==> src/rtl/sram_port_arbiter_if.sv <==
// ----------------------------------------------------------------------------
// sram_port_arbiter_if
// Bundles the request side of the arbiter and the SRAM controller pins.
// Ports summary:
//   req / req_addr / req_we_n / req_wdata : packed per-requester access fields
//   grant / rd_valid                      : one-hot ownership and read tag
//   SRAM_address / SRAM_write_data /
//   SRAM_we_n / SRAM_read_data            : external SRAM port
//   busy                                  : arbiter is in OWN or DRAIN
// Modports:
//   master : system side (engines plus SRAM controller)
//   slave  : the arbiter itself
// SRAM_read_data is routed straight to the engines; the arbiter only tags
// it through rd_valid, so it is not part of the slave modport.
// Revision: 1.0 - initial release
// ----------------------------------------------------------------------------
`default_nettype none

interface sram_port_arbiter_if #(
  parameter int NUM_REQ = 3
);
  logic [NUM_REQ-1:0]    req;
  logic [18*NUM_REQ-1:0] req_addr;
  logic [NUM_REQ-1:0]    req_we_n;
  logic [16*NUM_REQ-1:0] req_wdata;
  logic [NUM_REQ-1:0]    grant;
  logic [NUM_REQ-1:0]    rd_valid;
  logic [15:0]           SRAM_read_data;
  logic [17:0]           SRAM_address;
  logic [15:0]           SRAM_write_data;
  logic                  SRAM_we_n;
  logic                  busy;

  modport master (
    output req, req_addr, req_we_n, req_wdata, SRAM_read_data,
    input  grant, rd_valid, SRAM_address, SRAM_write_data, SRAM_we_n, busy
  );

  modport slave (
    input  req, req_addr, req_we_n, req_wdata,
    output grant, rd_valid, SRAM_address, SRAM_write_data, SRAM_we_n, busy
  );
endinterface

`default_nettype wire

==> src/rtl/sram_port_arbiter.sv <==
// ----------------------------------------------------------------------------
// sram_port_arbiter
// Shares one external SRAM port between up to four decoder engines. Ownership
// is granted per burst in round-robin order; reads in flight are drained
// before ownership moves on, so returning read data is always tagged to the
// engine that issued it.
// Ports:
//   Clock : system clock, rising edge
//   Reset : asynchronous, active-high reset
//   bus   : sram_port_arbiter_if.slave (requests, grants, SRAM pins, busy)
// Revision: 1.0 - initial release
// ----------------------------------------------------------------------------
`default_nettype none

module sram_port_arbiter #(
  parameter int NUM_REQ      = 3,
  parameter int READ_LATENCY = 2,
  parameter int BURST_LIMIT  = 0
) (
  input  wire logic          Clock,
  input  wire logic          Reset,
  sram_port_arbiter_if.slave bus
);

  localparam int IDX_W = 2;
  localparam int CNT_W = 8;

  localparam logic [1:0] S_IDLE  = 2'd0;
  localparam logic [1:0] S_OWN   = 2'd1;
  localparam logic [1:0] S_DRAIN = 2'd2;

  logic [1:0]         state_q, state_d;
  logic [NUM_REQ-1:0] grant_q, grant_d;
  logic [IDX_W-1:0]   owner_q, owner_d;
  logic [IDX_W-1:0]   rr_ptr_q, rr_ptr_d;
  logic [CNT_W-1:0]   burst_cnt_q, burst_cnt_d;
  logic [17:0]        sram_address_q, sram_address_d;
  logic [15:0]        sram_write_data_q, sram_write_data_d;
  logic               sram_we_n_q, sram_we_n_d;

  // Stage 0 holds the tag of the access currently on the SRAM pins; stage
  // READ_LATENCY lines up with the matching SRAM_read_data.
  logic [READ_LATENCY:0][NUM_REQ-1:0] tag_q, tag_d;
  logic [NUM_REQ-1:0] tag_in;
  logic               pipe_busy;

  logic               own_req;
  logic [17:0]        own_addr;
  logic               own_we_n;
  logic [15:0]        own_wdata;

  logic               win_found;
  logic [IDX_W-1:0]   win_idx;
  logic [IDX_W-1:0]   scan_idx;
  logic [NUM_REQ-1:0] win_onehot;

  function automatic logic [IDX_W-1:0] wrap_idx(input logic [IDX_W-1:0] base,
                                                input int off);
    int s;
    s = int'(base) + off;
    if (s >= NUM_REQ) s = s - NUM_REQ;
    return IDX_W'(s);
  endfunction

  // Current owner's request fields.
  always_comb begin
    own_req   = 1'b0;
    own_addr  = '0;
    own_we_n  = 1'b1;
    own_wdata = '0;
    for (int i = 0; i < NUM_REQ; i++) begin
      if (owner_q == IDX_W'(i)) begin
        own_req   = bus.req[i];
        own_addr  = bus.req_addr[18*i +: 18];
        own_we_n  = bus.req_we_n[i];
        own_wdata = bus.req_wdata[16*i +: 16];
      end
    end
  end

  // Round-robin scan starting at rr_ptr; the previous owner sits at the end
  // of the scan because rr_ptr already points past it.
  always_comb begin
    win_found = 1'b0;
    win_idx   = '0;
    scan_idx  = '0;
    for (int i = 0; i < NUM_REQ; i++) begin
      scan_idx = wrap_idx(rr_ptr_q, i);
      if (!win_found && bus.req[scan_idx]) begin
        win_found = 1'b1;
        win_idx   = scan_idx;
      end
    end
  end

  always_comb begin
    win_onehot = '0;
    for (int i = 0; i < NUM_REQ; i++) begin
      win_onehot[i] = (win_idx == IDX_W'(i));
    end
  end

  // Stage READ_LATENCY only carries the tag being presented now, so the
  // handover may proceed once the earlier stages are empty.
  assign pipe_busy = |tag_q[READ_LATENCY-1:0];

  always_comb begin
    state_d           = state_q;
    grant_d           = grant_q;
    owner_d           = owner_q;
    rr_ptr_d          = rr_ptr_q;
    burst_cnt_d       = burst_cnt_q;
    sram_address_d    = sram_address_q;
    sram_write_data_d = sram_write_data_q;
    sram_we_n_d       = 1'b1;
    tag_in            = '0;

    case (state_q)
      S_IDLE: begin
        if (win_found) begin
          grant_d     = win_onehot;
          owner_d     = win_idx;
          burst_cnt_d = '0;
          state_d     = S_OWN;
        end
      end

      S_OWN: begin
        if (own_req) begin
          sram_address_d    = own_addr;
          sram_write_data_d = own_wdata;
          sram_we_n_d       = own_we_n;
          burst_cnt_d       = burst_cnt_q + 1'b1;
          if (own_we_n) tag_in = grant_q;
          if (BURST_LIMIT > 0 && burst_cnt_q == CNT_W'(BURST_LIMIT - 1)) begin
            grant_d = '0;
            state_d = S_DRAIN;
          end
        end else begin
          grant_d = '0;
          state_d = S_DRAIN;
        end
      end

      S_DRAIN: begin
        if (!pipe_busy) begin
          rr_ptr_d = wrap_idx(owner_q, 1);
          state_d  = S_IDLE;
        end
      end

      default: begin
        grant_d = '0;
        state_d = S_IDLE;
      end
    endcase

    tag_d = {tag_q[READ_LATENCY-1:0], tag_in};
  end

  always_ff @(posedge Clock or posedge Reset) begin
    if (Reset) begin
      state_q           <= S_IDLE;
      grant_q           <= '0;
      owner_q           <= '0;
      rr_ptr_q          <= '0;
      burst_cnt_q       <= '0;
      sram_address_q    <= '0;
      sram_write_data_q <= '0;
      sram_we_n_q       <= 1'b1;
      tag_q             <= '0;
    end else begin
      state_q           <= state_d;
      grant_q           <= grant_d;
      owner_q           <= owner_d;
      rr_ptr_q          <= rr_ptr_d;
      burst_cnt_q       <= burst_cnt_d;
      sram_address_q    <= sram_address_d;
      sram_write_data_q <= sram_write_data_d;
      sram_we_n_q       <= sram_we_n_d;
      tag_q             <= tag_d;
    end
  end

  assign bus.grant           = grant_q;
  assign bus.rd_valid        = tag_q[READ_LATENCY];
  assign bus.SRAM_address    = sram_address_q;
  assign bus.SRAM_write_data = sram_write_data_q;
  assign bus.SRAM_we_n       = sram_we_n_q;
  assign bus.busy            = (state_q != S_IDLE);

endmodule

`default_nettype wire

==> src/flat_wrapper.sv <==
// flat-port wrapper written by rule: the top's interface ports become plain ports
module sram_port_arbiter_flat 
#(
  parameter int NUM_REQ      = 3,
  parameter int READ_LATENCY = 2,
  parameter int BURST_LIMIT  = 0
)
  (Clock, Reset, bus_req, bus_req_addr, bus_req_we_n, bus_req_wdata, bus_grant, bus_rd_valid, bus_SRAM_address, bus_SRAM_write_data, bus_SRAM_we_n, bus_busy);
  sram_port_arbiter_if #(.NUM_REQ(NUM_REQ)) bus_i ();
  input  wire logic Clock;
  input  wire logic Reset;
  input wire logic [$bits(bus_i.req)-1:0] bus_req;
  input wire logic [$bits(bus_i.req_addr)-1:0] bus_req_addr;
  input wire logic [$bits(bus_i.req_we_n)-1:0] bus_req_we_n;
  input wire logic [$bits(bus_i.req_wdata)-1:0] bus_req_wdata;
  output wire logic [$bits(bus_i.grant)-1:0] bus_grant;
  output wire logic [$bits(bus_i.rd_valid)-1:0] bus_rd_valid;
  output wire logic [$bits(bus_i.SRAM_address)-1:0] bus_SRAM_address;
  output wire logic [$bits(bus_i.SRAM_write_data)-1:0] bus_SRAM_write_data;
  output wire logic [$bits(bus_i.SRAM_we_n)-1:0] bus_SRAM_we_n;
  output wire logic [$bits(bus_i.busy)-1:0] bus_busy;
  assign bus_i.req = bus_req;
  assign bus_i.req_addr = bus_req_addr;
  assign bus_i.req_we_n = bus_req_we_n;
  assign bus_i.req_wdata = bus_req_wdata;
  assign bus_grant = bus_i.grant;
  assign bus_rd_valid = bus_i.rd_valid;
  assign bus_SRAM_address = bus_i.SRAM_address;
  assign bus_SRAM_write_data = bus_i.SRAM_write_data;
  assign bus_SRAM_we_n = bus_i.SRAM_we_n;
  assign bus_busy = bus_i.busy;
  sram_port_arbiter #(.NUM_REQ(NUM_REQ), .READ_LATENCY(READ_LATENCY), .BURST_LIMIT(BURST_LIMIT)) u_core (.Clock(Clock), .Reset(Reset), .bus(bus_i));
endmodule
==> config.mk <==
export PLATFORM = asap7
export DESIGN_NAME = sram_port_arbiter_flat
export DESIGN_NICKNAME = d
export VERILOG_FILES = /design/src/rtl/sram_port_arbiter_if.sv /design/src/rtl/sram_port_arbiter.sv /design/src/flat_wrapper.sv
export SDC_FILE = /design/constraint.sdc
export NUM_CORES = 1
export LEC_CHECK = 0
export ABC_AREA = 1
export ABC_CLOCK_PERIOD_IN_PS = 250
export BUFFER_PORTS_ARGS = -buffer_cell BUFx3_ASAP7_75t_R
export CAP_MARGIN = 10
export CORE_ASPECT_RATIO = 0.9
export CORE_MARGIN = 3
export CORE_UTILIZATION = 45
export CORNER = BC
export CTS_CLUSTER_SIZE = 24
export DETAILED_ROUTE_END_ITERATION = 16
export GPL_ROUTABILITY_DRIVEN = 1
export PLACE_DENSITY = 0.88
export SYNTH_ARGS = -nofsm -noshare
export SYNTH_HDL_FRONTEND = slang
export SYNTH_SLANG_ARGS = --single-unit
==> constraint.sdc <==
# times in ps, capacitances in fF
create_clock -name Clock -period 250 [get_ports Clock]
set_input_delay 12.5 -clock Clock [delete_from_list [all_inputs] [get_ports Clock]]
set_output_delay 12.5 -clock Clock [all_outputs]
set_load 0.5 [all_outputs]
==> impl_metrics.tcl, run 1 <==
set metrics [dict create \
    report.final.setup_viol 0 \
    setup.worst_path.start_class "flop" \
    dp_hpwl_um 1250 \
    grt-ovfl-total 0 \
    timing_worst_slew_pin_value_ps 154 \
    crit_fanout 35 \
    routed_wirelength_um 1570 \
    std_cell_rows 34 \
    cts_sinks 53 \
    detail_route.drc_violations 0 \
    initial_standard_cell_utilization_of_the_core 0.469 \
    worst_hold_path_type "in -> async" \
    hold_viol_final 3 \
    core-area_um2 96.7 \
    crit_path_frequent_cell "NAND2x2_ASAP7_75t_R" \
    grt_first_pass_wirelength_um 2280 \
    slew-limit-headroom 0.519 \
    clockBufferDepth 2 \
    totalNegativeSetupSlack_ps 0 \
    worst_setup_path_end_kind "flop" \
    die_height_um 15.5 \
    leakage_nw 34.7 \
    clkSlewWorstSetupHoldPaths_ps 34 \
    grt_pass1_vias 4000 \
    critical_path_required_ps 290 \
    maxCapViolCount 0 \
    area_growth_syn_to_layout_pct 47.5 \
    critical_path_buf_inv_count 2 \
    cts_root_buffer "BUFx2_ASAP7_75t_R" \
    rsz_0062_raised_after_global_routing "no" \
    timing.fmax_mhz 4430 \
    nets 701 \
    n_antenna_cell 0 \
    post_cts_resize_count 0 \
    design.die.area_um2 257 \
    maxSlewViolCount 0 \
    p_per_area_mw_per_mm2 28700 \
    gp_congestion 0.538 \
    netlist-cell-type-count 30 \
    status "complete, but fails checks" \
    cts_tree "done" \
    arrival_time_worst_endpoint_ps 266 \
    failed_checks "hold timing" \
    vias 4174 \
    die_width_um 16.6 \
    insertion_delay_ps 43 \
    synth_seq_cells 53 \
    cts-htree-levels 2 \
    cp_cell_sequence "INVx1 -> NOR2x2 -> AOI22x1 -> NAND2x2 -> NAND2x2 -> INVx4 -> NAND2x1 -> NOR2x1" \
    worst_path_max_delay_cell "DFFASRHQNx1_ASAP7_75t_R" \
    groute.usage.overall 0.0701 \
    synthesis.area_per_instance_um2 0.136 \
    dr.pass1.iters 4 \
    cts_setup_buffers 0 \
    post_synthesis_cell_area_um2 45.3 \
    antenna_left 0 \
    numPortBuffers 151 \
    floorplan.io_pins 152 \
    yosys_warnings 1 \
    peakVddDrop_uv 10500 \
    final.setup.worst_slack_ps 24.1 \
    placement.setup.worst_slack_ps 27.9 \
    drt-wirelength-per-cell_um 2.38 \
    grt_max_degree 37 \
    synth_seq_area_share 0.443 \
    critical-path-top-delay-family "simple AND/OR/NAND/NOR gates" \
    cts-buffers-inserted 5 \
    route.detailed.vias_per_inst 6.32 \
    finalWorstPathRequiredPeriod_ps 226 \
    drive_above_1_share 0.480 \
    clock_skew_ps 4.76 \
    layout_worst_path_cycle_share 0.904 \
    slowest_delay_ps 59 \
    count_of_routing_violations_after_the_opening_detailed_route_iteration 117 \
    netlist_instances 333 \
    hold_ws_ps -1.44 \
    cts_hold_buf 54 \
    worstSetupPathType "reg -> reg" \
]
[sequential cells by signal, indices dropped and copies added (netlist names), 2 cells and up]
name                        flops
u_core.bus.SRAM_address        18
u_core.bus.SRAM_write_data     16
u_core.tag_d                    6
u_core.bus.grant                3
u_core.bus.rd_valid             3
u_core.owner_q                  2
u_core.rr_ptr_q                 2
u_core.state_q                  2
[logic make-up (layout without fill, tap and decap cells)]
logic type	count (synthesis)	in the layout	share of synthesized area
compound gates	99	99	0.240
simple gates	99	99	0.208
buf+inv	80	287	0.105
flops	53	53	0.443
other cells	1	53	0.000965
xor+xnor	1	1	0.00354
[cell usage after synthesis (all sizes together)]
cell       instances  share of area
AND2              39          0.075
AOI21              1         0.0026
AO21              54           0.11
NAND2             16          0.035
NAND3              4          0.014
AOI22              1         0.0032
XOR2               1         0.0035
NOR3               1         0.0035
OR2                1         0.0019
NOR2              15          0.032
OAI21              6          0.015
AND5               2         0.0051
AO221             17          0.055
INV               60          0.060
AO22              18          0.052
OR4                2         0.0045
AND4               1         0.0023
TIEHI              1        0.00096
OA21               1         0.0023
DFFASRHQN         53           0.44
BUF               20          0.045
AND3              18          0.035
AO32               1         0.0026
[worst register-to-register path, delay by kind of cell, from the launching register on]
| kind | cells | stage delay (ps) |
|---|---|---|
| flip-flops | 1 | 59 |
| AND/OR/NAND/NOR | 5 | 93 |
| buffers and inverters | 2 | 52 |
| AO/OA/AOI/OAI | 1 | 19 |
[path summary, 6_finish.rpt]
check / start / end / slack, ps / cells after the start
hold reg to reg: u_core.tag_d[3] / u_core.tag_d[6] / 31 / 1
setup reg to reg: u_core.owner_q[1] / u_core.tag_d[4] / 24 / 8
hold / removal: Reset / u_core.bus.SRAM_write_data[5] / -1 / 2
min in group Clock: bus_req_addr[51] / u_core.bus.SRAM_address[15] / 0.8 / 4
max in group asynchronous: Reset / u_core.bus.SRAM_address[5] / 172 / 3
setup / recovery: u_core.owner_q[1] / u_core.tag_d[4] / 24 / 8
[area by class of cell]
cell class	instances	area [µm²]
clock inverters	1	0.0875
multi-input cells	199	20.4
inverters	60	2.70
clock buffers	7	0.831
well taps	68	1.98
tie cells	53	2.32
fillers	500	29.8
flip-flops and latches	53	20.1
repair buffers	219	18.4
[placed cells by master (no fill, tap or decap), types with 2 or more instances in the layout]
| cell type | count |
|---|---|
| INVx1_ASAP7_75t_R | 58 |
| DFFASRHQNx1_ASAP7_75t_R | 53 |
| BUFx6f_ASAP7_75t_R | 2 |
| BUFx3_ASAP7_75t_R | 158 |
| AO221x1_ASAP7_75t_R | 17 |
| OAI21x1_ASAP7_75t_R | 6 |
| AND2x2_ASAP7_75t_R | 39 |
| OR4x1_ASAP7_75t_R | 2 |
| AO21x2_ASAP7_75t_R | 8 |
| INVx4_ASAP7_75t_R | 2 |
| NAND2x2_ASAP7_75t_R | 3 |
| NOR2x2_ASAP7_75t_R | 2 |
| AO21x1_ASAP7_75t_R | 46 |
| BUFx2_ASAP7_75t_R | 64 |
| TIEHIx1_ASAP7_75t_R | 53 |
| AO22x1_ASAP7_75t_R | 18 |
| NAND2x1_ASAP7_75t_R | 13 |
| NAND3x1_ASAP7_75t_R | 4 |
| NOR2x1_ASAP7_75t_R | 13 |
| AND5x1_ASAP7_75t_R | 2 |
| AND3x1_ASAP7_75t_R | 18 |
| BUFx12_ASAP7_75t_R | 2 |
[layer usage]
metal	wire (µm)	part of all wire	global-route usage	vias to the layer above
M4	310	0.20	0.0618	75
M3	634	0.40	0.120	383
M2	496	0.32	0.134	2147
M1	-	-	-	1569
M5	129	0.082	0.0338	0
M7	0	0	0	-
M6	0	0	0	0
[per-stage QoR]
step           power [mW]  hold WS [ps]  cell area (µm²)   util  instances
6_report             1.92         -1.44             66.9  0.692        660
5_1_grt              1.99       0.00500             66.9  0.692        660
4_1_cts              1.92         0.925             66.5  0.688        655
3_5_place_dp         1.66          33.9             61.6  0.638        593
3_3_place_gp         1.64          33.2             61.6  0.638        593
2_1_floorplan        1.40          24.9             47.6      -        385
[power breakdown]
group / total [mW] / switching, mW / internal (mW) / leakage [nW]
sequential: 0.509 / 0.0610 / 0.448 / 5.81
combinational: 1.22 / 0.560 / 0.664 / 28.2
clock: 0.189 / 0.104 / 0.0851 / 0.739
Note: power is estimated with default switching activity, not from simulation.
==> run 2: changes to the inputs <==
--- a/config.mk
+++ b/config.mk
@@ -16,7 +16,7 @@
 export CTS_CLUSTER_SIZE = 24
 export DETAILED_ROUTE_END_ITERATION = 16
 export GPL_ROUTABILITY_DRIVEN = 1
-export PLACE_DENSITY = 0.88
+export PLACE_DENSITY = 0.78
 export SYNTH_ARGS = -nofsm -noshare
 export SYNTH_HDL_FRONTEND = slang
 export SYNTH_SLANG_ARGS = --single-unit
==> impl_metrics.tcl, run 2 (synthesized netlist as in run 1, its figures left out) <==
set metrics [dict create \
    status "finished clean" \
    timing.reg2reg.worst_path_depth 8 \
    nets 702 \
    dp_hpwl_um 1200 \
    insertion_delay_ps 43 \
    layout.core_utilization 0.692 \
    gp_congestion 0.536 \
    slew-limit-headroom 0.698 \
    grt_max_degree 37 \
    setup.worst_path.start_class "flop" \
    cts_setup_buffers 0 \
    r2r_slack_ps 18 \
    core-area_um2 96.7 \
    vias 4155 \
    die_height_um 15.5 \
    worstHoldPathCells 4 \
    launch_instance_of_the_worst_register_to_register_path "u_core.owner_q[1]" \
    report.final.setup_viol 0 \
    cts-htree-levels 2 \
    numPortBuffers 151 \
    cts_root_buffer "BUFx2_ASAP7_75t_R" \
    floorplan.io_pins 152 \
    worstSetupPathType "reg -> reg" \
    final_cell_mix "BUFx3_ASAP7_75t_R (158), BUFx2_ASAP7_75t_R (66), INVx1_ASAP7_75t_R (58)" \
    cts_sinks 53 \
    hold_viol_final 0 \
    detail_route.drc_violations 0 \
    timing.fmax_mhz 4310 \
    post_cts_resize_count 0 \
    totalNegativeSetupSlack_ps 0 \
    layout.cells.most_common "BUFx3_ASAP7_75t_R" \
    slowest_delay_ps 54 \
    rsz_0062_raised_after_global_routing "no" \
    maxSlewViolCount 0 \
    initial_standard_cell_utilization_of_the_core 0.469 \
    route.detailed.vias_per_inst 6.29 \
    design.die.area_um2 257 \
    groute.usage.overall 0.0681 \
    clock_skew_ps 4.57 \
    fill_cells 503 \
    layout_worst_path_cycle_share 0.928 \
    clkSlewWorstSetupHoldPaths_ps 34 \
    cts_tree "done" \
    crit_fanout 35 \
    clockBufferDepth 2 \
    die_width_um 16.6 \
    cts-buffers-inserted 5 \
    critical-path-top-delay-family "simple AND/OR/NAND/NOR gates" \
    cp_cell_sequence "BUFx3 -> NOR2x2 -> NAND2x2 -> NAND2x2 -> NAND2x2 -> INVx4 -> NAND2x1 -> NOR2x1" \
    n_antenna_cell 0 \
    routed_wirelength_um 1500 \
    maxCapViolCount 0 \
    worstSetupPathDepth 8 \
    p_per_area_mw_per_mm2 28600 \
    drive_above_1_share 0.481 \
    drt-wirelength-per-cell_um 2.27 \
    worst_path_max_delay_cell "DFFASRHQNx1_ASAP7_75t_R" \
    std_cell_rows 34 \
    peakVddDrop_uv 9490 \
    grt_first_pass_wirelength_um 2220 \
    worstSetupEndpoint "u_core.tag_d[4]" \
    critical_path_required_ps 292 \
    postLayoutCellArea_um2 66.9 \
    grt_pass1_vias 3857 \
    critical_path_buf_inv_count 2 \
    grt-ovfl-total 0 \
    hold_ws_ps 2.44 \
    antenna_left 0 \
    layout.cells.non_filler 661 \
    dr.pass1.iters 6 \
    timing_worst_slew_pin_value_ps 96.7 \
    cts_hold_buf 56 \
    worst_setup_path_end_kind "flop" \
    post_placement_cell_count 592 \
    rr_endpoint "u_core.tag_d[4]" \
    critical_path.startpoint "u_core.owner_q[1]" \
    detailed_place.area_um2 61.5 \
    finalWorstPathRequiredPeriod_ps 232 \
    crit_path_frequent_cell "NAND2x2_ASAP7_75t_R" \
    worst_hold_path_type "in -> reg" \
    largest_register_ff_count 18 \
    arrival_time_worst_endpoint_ps 274 \
    count_of_routing_violations_after_the_opening_detailed_route_iteration 120 \
    area_growth_syn_to_layout_pct 47.6 \
    leakage_nw 34.7 \
]
-- run 2: report_power, final --
| part | switching [mW] | leakage, nW | internal, mW |
|---|---|---|---|
| logic | 0.555 | 28.1 | 0.662 |
| registers | 0.0612 | 5.81 | 0.448 |
| clock network | 0.0973 | 0.750 | 0.0907 |
| total | 0.713 | 34.7 | 1.20 |
-- run 2: worst reg2reg max path, stage delays in order (launching register included) --
cell,delay [ps]
DFFASRHQNx1_ASAP7_75t_R,54
BUFx3_ASAP7_75t_R,31
NOR2x2_ASAP7_75t_R,18
NAND2x2_ASAP7_75t_R,13
NAND2x2_ASAP7_75t_R,9
NAND2x2_ASAP7_75t_R,28
INVx4_ASAP7_75t_R,35
NAND2x1_ASAP7_75t_R,33
NOR2x1_ASAP7_75t_R,11
-- run 2: through the flow --
| stage | total power [mW] | setup slack (ps) |
|---|---|---|
| after floorplan | 1.40 | 64.1 |
| after global placement | 1.65 | 29.0 |
| after CTS | 1.92 | 22.1 |
| after detailed placement | 1.66 | 23.4 |
| final | 1.91 | 17.9 |
| after global routing | 2.00 | 6.54 |
-- run 2: how the worst min path moves through the flow --
stage	from	endpoint	slack, ps
after floorplan	bus_req[2]	u_core.state_q[1]	25
after global routing	bus_req_addr[8]	u_core.bus.SRAM_address[8]	0.1
after global placement	u_core.tag_d[7]	u_core.bus.rd_valid[1]	33
after CTS	bus_req_addr[41]	u_core.bus.SRAM_address[5]	0.7
final	bus_req_addr[49]	u_core.bus.SRAM_address[13]	2
after detailed placement	u_core.tag_d[4]	u_core.tag_d[7]	34
-- run 2: cell type report --
cell class / count / area (µm²) / area share
Tie cell: 53 / 2.32 / 0.0347
Tap cell: 68 / 1.98 / 0.0296
Inverter: 60 / 2.70 / 0.0403
Timing Repair Buffer: 220 / 18.4 / 0.275
Clock buffer: 8 / 0.948 / 0.0142
Sequential cell: 53 / 20.1 / 0.300
Multi-Input combinational cell: 199 / 20.4 / 0.306
-- run 2: routing by layer --
metal  wire length (µm)  track usage  up-vias
M5                  143       0.0399        0
M7                    0            0        -
M2                  485        0.138     2128
M4                  298       0.0548       77
M3                  573        0.108      379
M1                    -            -     1571
M6                    0            0        0
==> run 3: changes to the inputs <==
--- a/config.mk
+++ b/config.mk
@@ -15,8 +15,7 @@
 export CORNER = BC
 export CTS_CLUSTER_SIZE = 24
 export DETAILED_ROUTE_END_ITERATION = 16
-export GPL_ROUTABILITY_DRIVEN = 1
-export PLACE_DENSITY = 0.78
+export PLACE_DENSITY = 0.74
 export SYNTH_ARGS = -nofsm -noshare
 export SYNTH_HDL_FRONTEND = slang
 export SYNTH_SLANG_ARGS = --single-unit
==> impl_metrics.tcl, run 3 (synthesized netlist as in run 1, its figures left out) <==
set metrics [dict create \
    numPortBuffers 151 \
    clockBufferDepth 2 \
    slew-limit-headroom 0.669 \
    count_of_routing_violations_after_the_opening_detailed_route_iteration 82 \
    core-area_um2 96.7 \
    timing_worst_slew_pin_value_ps 106 \
    crit_fanout 35 \
    multi_input_comb_area_um2 20.4 \
    slowest_delay_ps 66 \
    die_height_um 15.5 \
    critical_path_buf_inv_count 1 \
    arrival_time_worst_endpoint_ps 258 \
    floorplan.io_pins 152 \
    clkSlewWorstSetupHoldPaths_ps 32 \
    final.setup.worst_slack_ps 30.5 \
    grt_pass1_vias 3916 \
    worstSetupPathType "reg -> reg" \
    maxCapViolCount 0 \
    n_antenna_cell 0 \
    route.detailed.vias_per_inst 6.27 \
    final_cell_mix "BUFx3_ASAP7_75t_R (161), BUFx2_ASAP7_75t_R (63), INVx1_ASAP7_75t_R (58)" \
    critical-path-top-delay-family "simple AND/OR/NAND/NOR gates" \
    report.final.setup_viol 0 \
    finalWorstPathRequiredPeriod_ps 220 \
    dr.pass1.iters 4 \
    area_growth_syn_to_layout_pct 46.1 \
    gp_congestion 0.536 \
    detail_route.drc_violations 0 \
    status "finished clean" \
    launch_instance_of_the_worst_register_to_register_path "u_core.owner_q[0]" \
    cts_tree "done" \
    rsz_0062_raised_after_global_routing "no" \
    totalNegativeSetupSlack_ps 0 \
    grt_first_pass_wirelength_um 2210 \
    regArea_um2 20.1 \
    clock_skew_ps 3.98 \
    cts-htree-levels 2 \
    maxSlewViolCount 0 \
    grt_max_degree 37 \
    worstSetupPathDepth 7 \
    worst_path_max_delay_cell "DFFASRHQNx1_ASAP7_75t_R" \
    vias 4117 \
    layout_worst_path_cycle_share 0.878 \
    drive_above_1_share 0.477 \
    design.die.area_um2 257 \
    worst_hold_path_type "in -> async" \
    cts_root_buffer "BUFx2_ASAP7_75t_R" \
    timing.fmax_mhz 4560 \
    grt-ovfl-total 0 \
    setup.worst_path.start_class "flop" \
    placement.setup.worst_slack_ps 34.2 \
    peakVddDrop_uv 8800 \
    insertion_delay_ps 41 \
    hold_viol_final 0 \
    layout.cells.most_common "BUFx3_ASAP7_75t_R" \
    antenna_left 0 \
    cts-buffers-inserted 5 \
    std_cell_rows 34 \
    drt-wirelength-per-cell_um 2.28 \
    initial_standard_cell_utilization_of_the_core 0.469 \
    leakage_nw 34.1 \
    dp_hpwl_um 1210 \
    die_width_um 16.6 \
    crit_path_frequent_cell "NAND2x2_ASAP7_75t_R" \
    cts_sinks 53 \
    fill_cells 531 \
    timing.reg2reg.worst_path_depth 7 \
    p_per_area_mw_per_mm2 28100 \
    nets 698 \
    routed_wirelength_um 1500 \
    hold_ws_ps 1.19 \
    cp_cell_sequence "AND2x2 -> AOI22x1 -> NAND2x2 -> NAND2x2 -> INVx4 -> NAND2x1 -> NOR2x1" \
    critical_path.startpoint "u_core.owner_q[0]" \
    worst_setup_path_end_kind "flop" \
    groute.usage.overall 0.0679 \
    largest_register_ff_count 18 \
    critical_path_required_ps 288 \
]
==> run 3: stage by stage <==
step | power [mW] | instance area (µm²) | cells | utilization
2_1_floorplan | 1.40 | 47.6 | 385 | -
5_1_grt | 1.94 | 66.2 | 657 | 0.685
4_1_cts | 1.87 | 66.2 | 657 | 0.685
6_report | 1.86 | 66.2 | 657 | 0.685
3_5_place_dp | 1.66 | 61.6 | 594 | 0.637
3_3_place_gp | 1.65 | 61.6 | 594 | 0.637
==> run 3: routing by layer <==
| metal | track usage | wire (µm) | vias to the layer above |
|---|---|---|---|
| M1 | - | - | 1563 |
| M2 | 0.135 | 504 | 2131 |
| M3 | 0.110 | 566 | 345 |
| M4 | 0.0574 | 286 | 78 |
| M5 | 0.0360 | 139 | 0 |
| M6 | 0 | 0 | 0 |
| M7 | 0 | 0 | - |
==> run 3: what timing repair did <==
| action | in CTS | in global routing |
|---|---|---|
| setup buffers | 0 | 0 |
| hold buffers | 55 | 0 |
| endpoints found under the hold margin | 51 | 0 |
| gates resized for setup | 0 | 0 |
==> run 3: final cells by class <==
| cell class | count | share of cell area |
|---|---|---|
| timing repair buffer | 216 | 0.273 |
| sequential | 53 | 0.303 |
| tap | 68 | 0.0299 |
| inverter | 60 | 0.0407 |
| multi-input combinational | 199 | 0.309 |
| tie | 53 | 0.0350 |
| clock buffer | 8 | 0.00881 |
==> run 3: power by group <==
part           total [mW]  switching (mW)  internal [mW]
registers           0.507          0.0596          0.448
clock network       0.136          0.0936         0.0425
logic                1.22           0.556          0.659
==> run 3: final timing paths <==
kind	slack (ps)	to
min in group Clock	2	u_core.bus.SRAM_we_n
worst min register to register	32	u_core.tag_d[6]
worst min-delay path	1	u_core.bus.rd_valid[1]
max in group asynchronous	180	u_core.bus.SRAM_address[5]
worst max-delay path	30	u_core.tag_d[3]
worst max register to register	30	u_core.tag_d[3]
==> run 3: worst register-to-register path, stage by stage, from the launching register on <==
cell	delay, ps
DFFASRHQNx1_ASAP7_75t_R	66
AND2x2_ASAP7_75t_R	26
AOI22x1_ASAP7_75t_R	17
NAND2x2_ASAP7_75t_R	11
NAND2x2_ASAP7_75t_R	25
INVx4_ASAP7_75t_R	30
NAND2x1_ASAP7_75t_R	30
NOR2x1_ASAP7_75t_R	11
